## src/rtl/mbldcm_commutation_sequencer_pkg.sv

```systemverilog
// Shared constants and helpers for the mBldcm commutation sequencer:
// fault bit indices, mode encodings, the hall-to-phase map and mod-6 phase arithmetic.
package mbldcm_commutation_sequencer_pkg;

  localparam int kPhaseCount = 6;

  localparam int kFaultInvalid = 0;
  localparam int kFaultSkip    = 1;
  localparam int kFaultStall   = 2;

  typedef enum logic {
    kModeOpenLoop = 1'b0,
    kModeHall     = 1'b1
  } tMode;

  // Hall code {W,V,U} that corresponds to each electrical phase.
  localparam logic [2:0] kHallPhase0 = 3'd1;
  localparam logic [2:0] kHallPhase1 = 3'd3;
  localparam logic [2:0] kHallPhase2 = 3'd2;
  localparam logic [2:0] kHallPhase3 = 3'd6;
  localparam logic [2:0] kHallPhase4 = 3'd4;
  localparam logic [2:0] kHallPhase5 = 3'd5;

  typedef struct packed {
    logic       valid;
    logic [2:0] phase;
  } tHallDecode;

  function automatic tHallDecode hallToPhase(input logic [2:0] code);
    tHallDecode d;
    d.valid = 1'b1;
    d.phase = 3'd0;
    case (code)
      kHallPhase0: d.phase = 3'd0;
      kHallPhase1: d.phase = 3'd1;
      kHallPhase2: d.phase = 3'd2;
      kHallPhase3: d.phase = 3'd3;
      kHallPhase4: d.phase = 3'd4;
      kHallPhase5: d.phase = 3'd5;
      default:     d.valid = 1'b0;
    endcase
    return d;
  endfunction

  function automatic logic [2:0] phaseInc(input logic [2:0] a);
    return (a == 3'(kPhaseCount - 1)) ? 3'd0 : a + 3'd1;
  endfunction

  function automatic logic [2:0] phaseDec(input logic [2:0] a);
    return (a == 3'd0) ? 3'(kPhaseCount - 1) : a - 3'd1;
  endfunction

  // Both operands must already be in 0..5.
  function automatic logic [2:0] phaseAdd(input logic [2:0] a, input logic [2:0] b);
    logic [3:0] s;
    s = {1'b0, a} + {1'b0, b};
    if (s >= 4'(kPhaseCount)) s = s - 4'(kPhaseCount);
    return s[2:0];
  endfunction

endpackage

```

## src/rtl/mbldcm_hall_filter.sv

```systemverilog
// Two-flop synchroniser plus depth filter for the raw hall inputs. oAccept is a
// one-cycle strobe raised in the cycle before the accepted-code register loads oCode.
module mbldcm_hall_filter #(
  parameter int pHallFilterDepth = 4
) (
  input  logic       iClock,
  input  logic       iReset,
  input  logic       iClear,
  input  logic [2:0] iHall,
  output logic [2:0] oCode,
  output logic       oAccept
);

  localparam logic [3:0] kDepth = 4'(pHallFilterDepth);

  logic [2:0] sync1, sync2;
  logic [2:0] candidate, candidateNext;
  logic [2:0] accepted;
  logic [3:0] count, countNext;

  // NOTE: every output of this block gets a default first, so no path leaves a value unassigned and no latch is inferred.
  always_comb begin
    candidateNext = candidate;
    countNext     = count;
    if (sync2 != candidate) begin
      candidateNext = sync2;
      countNext     = 4'd1;
    end else if (count != kDepth) begin
      countNext = count + 4'd1;
    end
    oCode   = candidateNext;
    oAccept = !iClear && (countNext == kDepth) && (candidateNext != accepted);
  end

  // NOTE: state registers use non-blocking assignments so every flop samples pre-edge values.
  always_ff @(posedge iClock or posedge iReset) begin
    if (iReset) begin
      sync1     <= '0;
      sync2     <= '0;
      candidate <= '0;
      count     <= '0;
      accepted  <= '0;
    end else begin
      sync1     <= iHall;
      sync2     <= sync1;
      candidate <= candidateNext;
      // Clearing the accepted code lets the current hall code be re-accepted after a mode switch.
      if (iClear) begin
        count    <= '0;
        accepted <= '0;
      end else begin
        count <= countNext;
        if (oAccept) accepted <= candidateNext;
      end
    end
  end

endmodule

```

## src/rtl/mbldcm_commutation_sequencer.sv

```systemverilog
// mBldcm phase source: open-loop divider stepping or closed-loop hall commutation,
// with position/period measurement and sticky stall/skip/invalid faults.
module mbldcm_commutation_sequencer
  import mbldcm_commutation_sequencer_pkg::*;
#(
  parameter int pDivWidth        = 32,
  parameter int pHallFilterDepth = 4,
  parameter int pPeriodWidth     = 24,
  parameter int pPosWidth        = 16
) (
  input  logic                        iClock,
  input  logic                        iReset,
  input  logic                        iEnable,
  input  logic                        iMode,
  input  logic                        iDir,
  input  logic                        iStop,
  input  logic [pDivWidth-1:0]        iDiv,
  input  logic [2:0]                  iHall,
  input  logic [2:0]                  iHallOffset,
  input  logic [pPeriodWidth-1:0]     iStallLimit,
  input  logic                        iFaultClear,
  output logic [2:0]                  oPhase,
  output logic                        oDriveEnable,
  output logic signed [pPosWidth-1:0] oPosition,
  output logic [pPeriodWidth-1:0]     oPeriod,
  output logic [2:0]                  oFault
);

  tMode                    mode;
  logic                    modeQ;
  logic                    modeChange;
  logic                    hallActive;
  logic [2:0]              filtCode;
  logic                    filtAccept;
  tHallDecode              decoded;
  logic                    hallEvent;
  logic                    validChange;
  logic                    stepFwd;
  logic                    stepBack;
  logic [2:0]              hallPhase;
  logic                    hallLoaded;
  logic [2:0]              effOffset;
  logic [2:0]              hallOut;
  logic [2:0]              phaseQ;
  logic [2:0]              phaseNext;
  logic [pDivWidth-1:0]    divCount;
  logic [pDivWidth-1:0]    divNext;
  logic [pPeriodWidth-1:0] periodCount;
  logic [pPeriodWidth-1:0] periodInc;
  logic                    stallEvent;
  logic [2:0]              faultNext;

  assign mode       = tMode'(iMode);
  assign modeChange = (iMode != modeQ);
  assign hallActive = (mode == kModeHall);

  mbldcm_hall_filter #(
    .pHallFilterDepth(pHallFilterDepth)
  ) uHallFilter (
    .iClock (iClock),
    .iReset (iReset),
    .iClear (modeChange),
    .iHall  (iHall),
    .oCode  (filtCode),
    .oAccept(filtAccept)
  );

  assign decoded     = hallToPhase(filtCode);
  assign hallEvent   = filtAccept && hallActive;
  assign validChange = hallEvent && decoded.valid;
  assign stepFwd     = (decoded.phase == phaseInc(hallPhase));
  assign stepBack    = (decoded.phase == phaseDec(hallPhase));

  assign effOffset = (iHallOffset >= 3'(kPhaseCount)) ? 3'd0 : iHallOffset;
  assign hallOut   = phaseAdd(hallPhase, effOffset);
  // Until the first hall code is accepted the last phase keeps driving the bridges.
  assign oPhase    = (hallActive && hallLoaded) ? hallOut : phaseQ;

  // periodInc is the number of cycles elapsed since the last accepted change.
  assign periodInc  = (&periodCount) ? periodCount : periodCount + pPeriodWidth'(1);
  assign stallEvent = hallActive && !modeChange && (iStallLimit != '0) &&
                      (periodInc == iStallLimit) && (periodCount != iStallLimit);

  always_comb begin
    divNext   = divCount;
    phaseNext = phaseQ;
    if (modeChange) divNext = '0;
    if (hallActive) begin
      phaseNext = oPhase;
    end else if (!modeChange && !iStop && (iDiv != '0)) begin
      if (divCount >= iDiv) begin
        divNext = '0;
      end else if (divCount == iDiv - pDivWidth'(1)) begin
        divNext   = '0;
        phaseNext = iDir ? phaseDec(phaseQ) : phaseInc(phaseQ);
      end else begin
        divNext = divCount + pDivWidth'(1);
      end
    end
  end

  always_comb begin
    faultNext = iFaultClear ? 3'b000 : oFault;
    faultNext[kFaultInvalid] = faultNext[kFaultInvalid] | (hallEvent && !decoded.valid);
    faultNext[kFaultSkip]    = faultNext[kFaultSkip] |
                               (validChange && hallLoaded && !stepFwd && !stepBack);
    faultNext[kFaultStall]   = faultNext[kFaultStall] | stallEvent;
  end

  always_ff @(posedge iClock or posedge iReset) begin
    if (iReset) begin
      modeQ        <= 1'b0;
      divCount     <= '0;
      phaseQ       <= '0;
      hallPhase    <= '0;
      hallLoaded   <= 1'b0;
      oPosition    <= '0;
      periodCount  <= '0;
      oPeriod      <= '0;
      oFault       <= '0;
      oDriveEnable <= 1'b0;
    end else begin
      modeQ        <= iMode;
      divCount     <= divNext;
      phaseQ       <= phaseNext;
      oFault       <= faultNext;
      oDriveEnable <= iEnable && !(|oFault);

      if (!hallActive)      hallLoaded <= 1'b0;
      else if (validChange) hallLoaded <= 1'b1;

      if (validChange) begin
        hallPhase <= decoded.phase;
        if (hallLoaded) begin
          oPeriod <= periodInc;
          if (stepFwd)       oPosition <= oPosition + pPosWidth'(1);
          else if (stepBack) oPosition <= oPosition - pPosWidth'(1);
        end
      end

      if (modeChange || validChange) periodCount <= '0;
      else                           periodCount <= periodInc;
    end
  end

endmodule

```

## config.mk

```make
export PLATFORM = asap7
export DESIGN_NAME = mbldcm_commutation_sequencer
export DESIGN_NICKNAME = d
export VERILOG_FILES = /design/src/rtl/mbldcm_commutation_sequencer_pkg.sv /design/src/rtl/mbldcm_hall_filter.sv /design/src/rtl/mbldcm_commutation_sequencer.sv
export SDC_FILE = /design/constraint.sdc
export NUM_CORES = 1
export LEC_CHECK = 0
export BUFFER_PORTS_ARGS = -buffer_cell BUFx4_ASAP7_75t_R
export CORE_UTILIZATION = 60
export CORNER = WC
export DETAILED_ROUTE_END_ITERATION = 6
export PLACE_DENSITY = 0.83
export SLEW_MARGIN = 20
export SYNTH_ARGS = -nofsm -noshare
export SYNTH_HDL_FRONTEND = slang
export SYNTH_SLANG_ARGS = --single-unit
```

## constraint.sdc

```tcl
# times in ps, capacitances in fF
create_clock -name iClock -period 960 [get_ports iClock]
set_input_delay 192 -clock iClock [delete_from_list [all_inputs] [get_ports iClock]]
set_output_delay 192 -clock iClock [all_outputs]
set_load 2 [all_outputs]
```

==> flow_metrics.py, run 1 <==
metrics = {
    "timing": {
        "fin_crit_sh": 0.8962,
        "setup_viol": 0,
        "fmax_mhz": 1162,
        "hold_viol": 0,
        "finalClockSkew_ps": 8.932,
        "rsz0062_at_grt": "false",
        "setup_tns_ps": 0,
        "slew_violations": 0,
        "worst_pin_slew_ps": 224.5,
        "maxSlewHeadroom": 0.2984,
        "layout_min_cycle_time_ps": 860.3,
    },
    "worst_setup_path": {
        "reg2reg_from": "uHallFilter.sync2[1]",
        "path_class": "register to output port",
        "cp.arrival_ps": 668,
        "slowest_delay_ps": 141,
        "crit_fanout": 8,
        "rrSetupSlack_ps": 101,
        "worstPathCellList": "NOR2x1, FAx1, FAx1, INVx1, AND3x1, AO21x1, OA21x2, BUFx4",
        "endpoint_kind": "output port",
        "crit_start": "hallPhase[0]",
        "required_ps": 768,
        "endpoint": "oPhase[2]",
        "critPathSlowestCell": "DFFASRHQNx1",
        "crit_path_frequent_cell": "FAx1",
        "critPathLaunchType": "register",
        "ff2ff_path_depth": 15,
        "reg2reg_to": "oPosition[15]",
    },
    "cts": {
        "cts_tree": "built",
        "clock_latency_ps": 123,
        "cts_setup_buffers": 0,
        "cts_buffers": 17,
        "cts.path.max_buffers": 2,
        "cts-resized-gates": 0,
        "clk_pin_slew_ps": 21,
        "cts-root-buf": "BUFx4",
        "htreeDepth": 4,
        "cts-hold-fix-buffers": 0,
        "cts_sinks": 124,
    },
    "drt": {
        "dr.pass1.iters": 4,
        "drt-total-wl_um": 2938,
        "routed_via_density": 7.592,
        "m4_length_um": 318,
        "wl_m3_um": 1529,
        "drt-m2-wl_um": 1030,
        "wl_per_cell_um": 2.056,
        "drt_iter0_drc": 298,
        "vias": 10850,
        "drc": 0,
        "ant_nets": 0,
    },
    "synthesis": {
        "yosysTopAreaCell": "DFFASRHQNx1",
        "syn-instance-count": 1102,
        "synth.most_common_cell": "INVx1",
        "async_flop_share": 1.000,
        "synthTopCellsByArea": "DFFASRHQNx1, XNOR2x2, XOR2x2",
        "yosys-top-cells-count": "INVx1, DFFASRHQNx1, XNOR2x2, OR3x1, BUFx2",
        "ys_types": 41,
        "syn_avg_cell_area_um2": 0.1303,
        "ys_seq_area_frac": 0.3273,
        "synth.ff_latch_count": 124,
        "netlist.area_leader.share": 0.3273,
        "synth_area_um2": 143.6,
        "yosysWarningCount": 1,
        "ys.flop_type": "DFFASRHQNx1",
    },
    "global_routing": {
        "grt_pass1_wl_um": 4712,
        "track_usage": 0.1174,
        "grt_pass1_vias": 9756,
        "grt_max_degree": 98,
        "grt_overflow": 0,
    },
    "floorplan": {
        "initial_core_util": 0.6042,
        "io_pins": 116,
        "die_x_um": 17.47,
        "rows": 57,
        "design.core.area_um2": 237.7,
        "die_y_um": 17.47,
        "dieArea_um2": 305.2,
    },
    "layout": {
        "final_util": 0.6972,
        "drive_gt1_frac": 0.3658,
        "nFillCells": 1239,
        "fin_cells": 1429,
        "n_antenna_cell": 0,
        "nets": 1378,
        "area.growth.synth_to_final_pct": 15.39,
    },
    "hold_path": {
        "min_from": "uHallFilter.sync1[1]",
        "min-delay-path-class": "register to register",
    },
    "placement": {
        "place_hpwl_um": 2208,
        "gp_congestion": 0.5899,
        "io_buffers": 115,
        "dp.cells": 1394,
    },
    "pwr": {
        "vdd_drop_max_mv": 0.9363,
        "powerDensity_nw_per_um2": 1498,
        "total_leakage_power_nw": 1960,
        "power_w": 0.0002482,
    },
    "run_status": {
        "outcome": "completed",
    },
    "flow_run": {
        "cap_violations": 0,
    },
}
[sequential cells by signal, indices dropped and copies added (netlist names)]
name	count
uHallFilter.candidate	3
divCount	32
periodCount	24
uHallFilter.accepted	3
oPeriod	24
uHallFilter.sync1	3
hallLoaded	1
modeQ	1
uHallFilter.sync2	3
oFault	3
oDriveEnable	1
phaseQ	3
uHallFilter.count	4
oPosition	16
hallPhase	3
[worst max-delay path, delay by kind of cell (launching register included)]
| kind | cells | cell delay [ps] |
|---|---|---|
| adders and majority gates | 2 | 173 |
| DFF | 1 | 141 |
| buffers and inverters | 2 | 69 |
| AOI/OAI and AO/OA | 2 | 66 |
| and+or+nand+nor | 2 | 94 |
[cell type report]
type / count / area (um^2) / area share
tap: 114 / 3.324 / 0.02006
clock buffer: 24 / 4.447 / 0.02684
inverter: 130 / 5.730 / 0.03458
tie: 124 / 5.424 / 0.03273
multi-input combinational: 776 / 85.41 / 0.5154
timing repair buffer: 132 / 13.97 / 0.08429
clock inverter: 5 / 0.3937 / 0.002376
sequential: 124 / 47.01 / 0.2837
[layer usage]
| metal | vias up | GRT usage | part of all wire |
|---|---|---|---|
| M1 | 4083 | - | - |
| M2 | 5961 | 0.2746 | 0.35 |
| M3 | 725 | 0.2486 | 0.52 |
| M4 | 80 | 0.02614 | 0.11 |
| M5 | 0 | 0.02253 | 0.020 |
| M6 | 0 | 0 | 0 |
| M7 | - | 0 | 0 |
[where the power goes]
part | internal (W) | total [W] | switching, W
combinational | 0.0000230 | 0.0000479 | 0.0000232
clock | 0.0000757 | 0.000123 | 0.0000468
sequential | 0.0000751 | 0.0000778 | 0.00000245
[worst min path at each step]
stage / cells after the start / to / slack, ps
after floorplan: 1 / uHallFilter.sync2[0] / 67
after global placement: 1 / uHallFilter.sync2[2] / 68
after detailed placement: 1 / uHallFilter.sync2[2] / 68
after CTS: 1 / uHallFilter.sync2[1] / 67
after global routing: 1 / uHallFilter.sync2[0] / 67
final: 1 / uHallFilter.sync2[1] / 64
[layout by cell type (no fill, tap or decap), types with 5 or more instances in the layout]
| cell type | Yosys | layout |
|---|---|---|
| AO32x1 | 13 | 13 |
| BUFx2 | 64 | 11 |
| OA22x2 | 6 | 6 |
| OA21x2 | 48 | 48 |
| OA211x2 | 45 | 45 |
| NOR2x1 | 55 | 55 |
| XOR2x2 | 44 | 44 |
| DFFASRHQNx1 | 124 | 124 |
| OAI21x1 | 22 | 22 |
| TIEHIx1 | 1 | 124 |
| BUFx10 | 0 | 18 |
| AND4x1 | 24 | 24 |
| AOI211x1 | 5 | 5 |
| AO21x2 | 6 | 6 |
| OR5x1 | 16 | 16 |
| NOR3x1 | 6 | 6 |
| OAI22x1 | 6 | 6 |
| AND2x2 | 54 | 54 |
| OR3x1 | 69 | 69 |
| INVx1 | 130 | 129 |
| AND3x1 | 49 | 49 |
| AOI21x1 | 10 | 10 |
| BUFx4 | 0 | 116 |
| OR4x1 | 49 | 49 |
| XNOR2x2 | 75 | 75 |
| AND5x1 | 8 | 8 |
| AO22x1 | 5 | 5 |
| MAJx2 | 8 | 8 |
| AO21x1 | 63 | 63 |
| OR2x2 | 26 | 26 |
| NAND2x1 | 47 | 47 |
[logic make-up (layout without fill, tap and decap cells)]
| logic type | Yosys count | in the layout | synth area share |
|---|---|---|---|
| compound gates | 235 | 235 | 0.1797 |
| flops | 124 | 124 | 0.3273 |
| buf+inv | 201 | 291 | 0.07757 |
| xor+xnor | 120 | 120 | 0.1341 |
| fa+ha+maj | 12 | 12 | 0.01300 |
| other cells | 1 | 124 | 0.0003046 |
| simple gates | 409 | 409 | 0.2679 |
[through the flow]
| stage | worst slack, ps | area (um^2) | hold slack [ps] |
|---|---|---|---|
| detailed placement | 110.0 | 159.6 | 68.25 |
| CTS | 94.92 | 164.4 | 66.57 |
| floorplan | 86.40 | 149.0 | 67.23 |
| global route | 69.45 | 165.7 | 67.16 |
| global placement | 118.4 | 159.6 | 68.16 |
| finish | 99.67 | 165.7 | 63.83 |
(Power assumes the default switching activity.)
==> run 2, diff against run 1 <==
==> constraint.sdc (replaced) <==
# times in ps, capacitances in fF
create_clock -name iClock -period 994 [get_ports iClock]
set_input_delay 198.8 -clock iClock [delete_from_list [all_inputs] [get_ports iClock]]
set_output_delay 198.8 -clock iClock [all_outputs]
set_load 2 [all_outputs]
==> run 2 against run 1 <==
Effect of this change:
- critical path depth grew 7
- count of clock-buffer cells in the layout grew 1
- non-clock buffer count unchanged
- utilization up 0.11 points
- die area did not move
- final cell count increased by 0.21%
- hold slack better by 1.2 ps
- global-route usage down 0.42 points
- sequential share of layout area hardly changed
- clock skew decreased by 0.33 ps
- via count shrank 0.95%
- largest cell class unchanged
- highest routed layer unchanged
==> flow_metrics.py, run 2 (synthesized netlist as in run 1, its figures left out) <==
metrics = {
    "cts": {
        "cts_tree": "built",
        "cts_setup_buffers": 0,
        "cts-root-buf": "BUFx4",
        "cts-hold-fix-buffers": 0,
        "clk_pin_slew_ps": 23,
        "cts_buffers": 17,
        "clock_latency_ps": 124,
        "cts-resized-gates": 0,
        "cts.path.max_buffers": 2,
        "htreeDepth": 4,
        "cts_sinks": 124,
    },
    "global_routing": {
        "m4_usage": 0.02627,
        "busiest_layer": "M2",
        "grt_pass1_wl_um": 4587,
        "grt_max_degree": 94,
        "gr-usage-m3": 0.2365,
        "track_usage": 0.1132,
        "grt_pass1_vias": 9698,
        "grt_overflow": 0,
        "grt_use_m2": 0.2637,
    },
    "timing": {
        "rsz0062_at_grt": "false",
        "setup_viol": 0,
        "worst_pin_slew_ps": 221.0,
        "finalClockSkew_ps": 8.606,
        "hold_viol": 0,
        "layout_min_cycle_time_ps": 898.3,
        "fin_crit_sh": 0.9037,
        "maxSlewHeadroom": 0.3092,
        "slew_violations": 0,
        "fmax_mhz": 1113,
        "post-route-worst-setup-slack_ps": 95.70,
        "setup_tns_ps": 0,
    },
    "drt": {
        "vias": 10750,
        "ant_nets": 0,
        "dr.pass1.iters": 4,
        "wl_per_cell_um": 1.996,
        "drc": 0,
        "routed_via_density": 7.504,
        "drt_iter0_drc": 262,
        "drt-total-wl_um": 2858,
    },
    "worst_setup_path": {
        "required_ps": 1084,
        "crit_path_frequent_cell": "INVx1",
        "path_class": "register to register",
        "worstPathCellList": "INVx1, OR4x1, OA21x2, AOI211x1, OR2x2, INVx1, FAx1, FAx1, INVx1, AND3x1, AND3x1, AND4x1, AND4x1, OA21x2, XNOR2x2",
        "crit_buf_inv": 3,
        "crit_family": "simple AND/OR/NAND/NOR gates",
        "crit_fanout": 14,
        "endpoint_kind": "register",
        "critPathLaunchType": "register",
        "critPathSlowestCell": "DFFASRHQNx1",
        "cp.arrival_ps": 988,
        "slowest_delay_ps": 127,
    },
    "floorplan": {
        "initial_core_util": 0.6042,
        "rows": 57,
        "design.core.area_um2": 237.7,
        "io_pins": 116,
        "die_x_um": 17.47,
        "die_y_um": 17.47,
        "dieArea_um2": 305.2,
    },
    "pwr": {
        "switching_share": 0.2963,
        "total_leakage_power_nw": 1962,
        "internal_power_w": 0.0001721,
        "switching_power_w": 0.00007330,
        "p_comb_frac": 0.187,
        "powerDensity_nw_per_um2": 1490,
        "vdd_drop_max_mv": 1.043,
        "sequentialPowerShare": 0.303,
        "clockPowerShare": 0.510,
    },
    "run_status": {
        "outcome": "completed",
    },
    "placement": {
        "place_hpwl_um": 2160,
        "place_ws_ps": 108.4,
        "gp_congestion": 0.5979,
        "dp.cells": 1396,
        "io_buffers": 115,
    },
    "layout": {
        "fin_cells": 1432,
        "drive_gt1_frac": 0.3672,
        "nets": 1378,
        "reg_top3": "divCount x32, oPeriod x24, periodCount x24",
        "largest_reg_flops": 32,
        "area.growth.synth_to_final_pct": 15.58,
        "n_antenna_cell": 0,
        "top_register": "divCount",
        "final_common_cell": "INVx1",
        "layout_common_cells": "INVx1, DFFASRHQNx1, TIEHIx1",
    },
    "flow_run": {
        "cap_violations": 0,
    },
    "hold_path": {
        "min-delay-path-class": "register to register",
    },
}
-- run 2: final timing paths --
path | startpoint | cells after the start | endpoint | slack [ps]
min in group asynchronous | iReset | 2 | oPeriod[2] | 113
hold / removal | uHallFilter.sync1[1] | 1 | uHallFilter.sync2[1] | 65
hold reg to reg | uHallFilter.sync1[1] | 1 | uHallFilter.sync2[1] | 65
setup reg to reg | hallPhase[2] | 15 | oPosition[15] | 96
max in group asynchronous | iReset | 5 | oPosition[1] | 650
setup / recovery | hallPhase[2] | 15 | oPosition[15] | 96
-- run 2: routing by layer --
layer / wire [um] / part of all wire
M2: 1039 / 0.36
M3: 1453 / 0.51
M4: 295 / 0.10
M5: 70 / 0.024
M6: 0 / 0
M7: 0 / 0
-- run 2: area by class of cell --
cell class                      instances  area [um^2]
Sequential cell                       124        47.01
Clock inverter                          7       0.6124
Inverter                              130        5.730
Multi-Input combinational cell        776        85.41
Tie cell                              124        5.424
Fill cell                            1264        71.72
Timing Repair Buffer                  132        13.81
Clock buffer                           25        4.651
Tap cell                              114        3.324
-- run 2: through the flow --
| step | power [W] | cell area, um^2 | hold WS, ps | utilization |
|---|---|---|---|---|
| after global placement | 0.0001213 | 159.5 | 68.38 | 0.6711 |
| after detailed placement | 0.0001218 | 159.8 | 68.21 | 0.6723 |
| after CTS | 0.0002472 | 165.1 | 65.39 | 0.6945 |
| after global routing | 0.0002547 | 166.0 | 68.40 | 0.6983 |
| final | 0.0002473 | 166.0 | 65.08 | 0.6983 |
| after floorplan | 0.0001095 | 149.0 | 67.23 | - |
-- run 2: worst register-to-register path, stage delays in order (launching register included) --
cell and delay [ps]:
DFFASRHQNx1 127, INVx1 48, OR4x1 62, OA21x2 29
AOI211x1 28, OR2x2 72, INVx1 39, FAx1 86
FAx1 79, INVx1 34, AND3x1 49, AND3x1 45
AND4x1 54, AND4x1 47, OA21x2 34, XNOR2x2 32
-- run 2: power groups by stage --
stage / Sequential, W / Combinational, W / Clock [W]
after CTS: 0.0000749 / 0.0000453 / 0.000127
after detailed placement: 0.0000766 / 0.0000453 / 0
after global routing: 0.0000750 / 0.0000484 / 0.000131
final: 0.0000749 / 0.0000462 / 0.000126
after floorplan: 0.0000762 / 0.0000333 / 0
after global placement: 0.0000765 / 0.0000448 / 0
==> run 3, diff against run 2 <==
--- a/config.mk
+++ b/config.mk
@@ -5,11 +5,12 @@
 export SDC_FILE = /design/constraint.sdc
 export NUM_CORES = 1
 export LEC_CHECK = 0
+export ABC_AREA = 1
 export BUFFER_PORTS_ARGS = -buffer_cell BUFx4_ASAP7_75t_R
 export CORE_UTILIZATION = 60
 export CORNER = WC
 export DETAILED_ROUTE_END_ITERATION = 6
-export PLACE_DENSITY = 0.83
+export PLACE_DENSITY = 0.82
 export SLEW_MARGIN = 20
 export SYNTH_ARGS = -nofsm -noshare
 export SYNTH_HDL_FRONTEND = slang
==> run 3 against run 2 <==
Effect of this change:
- first-iteration DRC count increased by 0.38%
- sequential power is 3.7% higher
- total power up 10%
- clock skew up 2.9 ps
- critical path depth down 8
- maximum frequency up 7.6%
- register-to-register slack improved by 84 ps
==> flow_metrics.py, run 3 <==
metrics = {
    "run_status": {
        "outcome": "completed",
    },
    "global_routing": {
        "grt_pass1_wl_um": 5003,
        "track_usage": 0.1103,
        "grt_pass1_vias": 10610,
        "grt_overflow": 0,
        "grt_max_degree": 83,
    },
    "floorplan": {
        "design.core.area_um2": 265.9,
        "die_x_um": 18.48,
        "die_y_um": 18.48,
        "rows": 60,
        "dieArea_um2": 341.6,
        "io_pins": 116,
        "initial_core_util": 0.6129,
    },
    "timing": {
        "setup_viol": 0,
        "finalClockSkew_ps": 11.55,
        "rsz0062_at_grt": "false",
        "maxSlewHeadroom": 0.3151,
        "fin_crit_sh": 0.8397,
        "setup_tns_ps": 0,
        "hold_viol": 0,
        "fmax_mhz": 1198,
        "layout_min_cycle_time_ps": 834.6,
        "worst_pin_slew_ps": 219.2,
        "slew_violations": 0,
        "post-route-worst-setup-slack_ps": 159.4,
    },
    "placement": {
        "dp.cells": 1627,
        "gp_congestion": 0.5794,
        "place_hpwl_um": 2427,
        "place_ws_ps": 178.0,
        "io_buffers": 115,
    },
    "synthesis": {
        "yosys-top-cells-count": "INVx1, NOR2x1, DFFASRHQNx1, NAND2x1, XOR2x2",
        "synthTopCellsByArea": "DFFASRHQNx1, XOR2x2, NOR2x1",
        "syn-instance-count": 1303,
        "netlist.area_leader.share": 0.2884,
        "ys.flop_type": "DFFASRHQNx1",
        "synth.most_common_cell": "INVx1",
        "ys_types": 44,
        "ys_seq_area_frac": 0.2884,
        "yosysTopAreaCell": "DFFASRHQNx1",
        "async_flop_share": 1.000,
        "yosysWarningCount": 1,
        "synth.ff_latch_count": 124,
        "syn_avg_cell_area_um2": 0.1251,
        "synth_area_um2": 163.0,
    },
    "worst_setup_path": {
        "reg2reg_from": "uHallFilter.sync2[1]",
        "ff2ff_path_depth": 16,
        "endpoint_kind": "output port",
        "cp.arrival_ps": 636,
        "critPathLaunchType": "register",
        "crit_fanout": 9,
        "path_class": "register to output port",
        "required_ps": 795,
        "rrSetupSlack_ps": 179,
        "reg2reg_to": "oPosition[11]",
    },
    "cts": {
        "clock_latency_ps": 128,
        "cts-hold-fix-buffers": 0,
        "cts.path.max_buffers": 2,
        "cts-root-buf": "BUFx4",
        "cts_sinks": 124,
        "clk_pin_slew_ps": 21,
        "cts_setup_buffers": 0,
        "cts_tree": "built",
        "htreeDepth": 4,
        "cts-resized-gates": 0,
        "cts_buffers": 17,
    },
    "pwr": {
        "p_comb_frac": 0.249,
        "total_leakage_power_nw": 2046,
        "switching_power_w": 0.00008881,
        "vdd_drop_max_mv": 1.306,
        "internal_power_w": 0.0001813,
        "powerDensity_nw_per_um2": 1467,
        "clockPowerShare": 0.466,
        "sequentialPowerShare": 0.286,
        "switching_share": 0.3263,
    },
    "hold_path": {
        "min_from": "uHallFilter.sync1[1]",
        "hold_end": "uHallFilter.sync2[1]",
        "min_delay_path_depth": 1,
        "min-delay-path-class": "register to register",
    },
    "layout": {
        "largest_reg_flops": 32,
        "area.growth.synth_to_final_pct": 13.86,
        "top_register": "divCount",
        "n_antenna_cell": 0,
        "drive_gt1_frac": 0.2762,
        "layout_common_cells": "INVx1, NOR2x1, DFFASRHQNx1, TIEHIx1, NAND2x1",
        "nets": 1599,
        "reg_top3": "divCount x32, oPeriod x24, periodCount x24",
        "final_common_cell": "INVx1",
        "fin_cells": 1659,
    },
    "drt": {
        "ant_nets": 0,
        "dr.pass1.iters": 3,
        "drc": 0,
        "drt_iter0_drc": 263,
        "wl_m3_um": 1595,
        "wl_per_cell_um": 1.832,
        "routed_via_density": 6.760,
        "drt-total-wl_um": 3040,
        "m4_length_um": 261,
        "routed.top_layer": "M5",
        "drt-m2-wl_um": 1096,
        "vias": 11220,
    },
    "flow_run": {
        "cap_violations": 0,
    },
}
run 3: changes by cell type after synthesis, sizes merged, moves of 30 or more:
cell,change
NOR2,+113
INV,+96
NAND2,+87
XOR2,+61
OR3,-55
OA211,-44
XNOR2,-43
OAI21,+40
OR4,-36
OAI22,+31
AOI21,+30
run 3: worst max-delay path by stage:
stage | start | to | slack [ps] | cells after the start
after floorplan | iReset | divCount[0] | 207 | 1
after global placement | iMode | oPosition[4] | 185 | 12
after detailed placement | iMode | oPosition[4] | 178 | 12
after CTS | hallPhase[0] | oPhase[1] | 156 | 7
after global routing | hallPhase[0] | oPhase[1] | 124 | 7
final | hallPhase[0] | oPhase[1] | 159 | 7
run 3: logic make-up (layout without fill, tap and decap cells):
family,count (synthesis),after routing,share of synthesized area
AND/OR/NAND/NOR,499,499,0.2965
other,1,124,0.0002683
XOR/XNOR,138,138,0.1362
flip-flops,124,124,0.2884
AO/OA/AOI/OAI,256,256,0.1753
buffers and inverters,268,381,0.08784
adder cells (fa/ha/maj),17,17,0.01547
run 3: stage by stage:
stage,utilization,area [um^2],power [W],hold slack (ps)
floorplan,-,168.4,0.0001342,67.23
global placement,0.6781,180.3,0.0001462,68.15
detailed placement,0.6781,180.3,0.0001469,68.42
CTS,0.6979,185.6,0.0002729,64.19
global route,0.6979,185.6,0.0002804,66.24
finish,0.6979,185.6,0.0002722,63.60
run 3: critical path: stages, from the launching register on:
cell and delay, ps:
DFFASRHQNx1 148, NOR2x1 68, FAx1 60, FAx1 95
AO21x1 46, INVx1 16, AO22x1 38, BUFx4 41
run 3: area by class of cell:
type,instances,area (um^2)
tie cells,124,5.424
clock buffers,25,4.651
fillers,1438,80.34
multi-input cells,910,101.7
clock inverters,7,0.6124
repair buffers,123,12.45
well taps,120,3.499
inverters,226,10.31
flip-flops and latches,124,47.01
run 3: metal layers:
metal / up-vias / global-route usage
M1: 4443 / -
M2: 6125 / 0.2510
M3: 563 / 0.2358
M4: 84 / 0.02270
M5: 0 / 0.02768
M6: 0 / 0
M7: - / 0
run 3: power groups by stage:
stage	clock network (W)	logic [W]	registers [W]
5_1_grt	0.000132	0.0000709	0.0000779
4_1_cts	0.000128	0.0000676	0.0000778
6_report	0.000127	0.0000677	0.0000777
3_3_place_gp	0	0.0000668	0.0000794
2_1_floorplan	0	0.0000554	0.0000787
3_5_place_dp	0	0.0000674	0.0000794
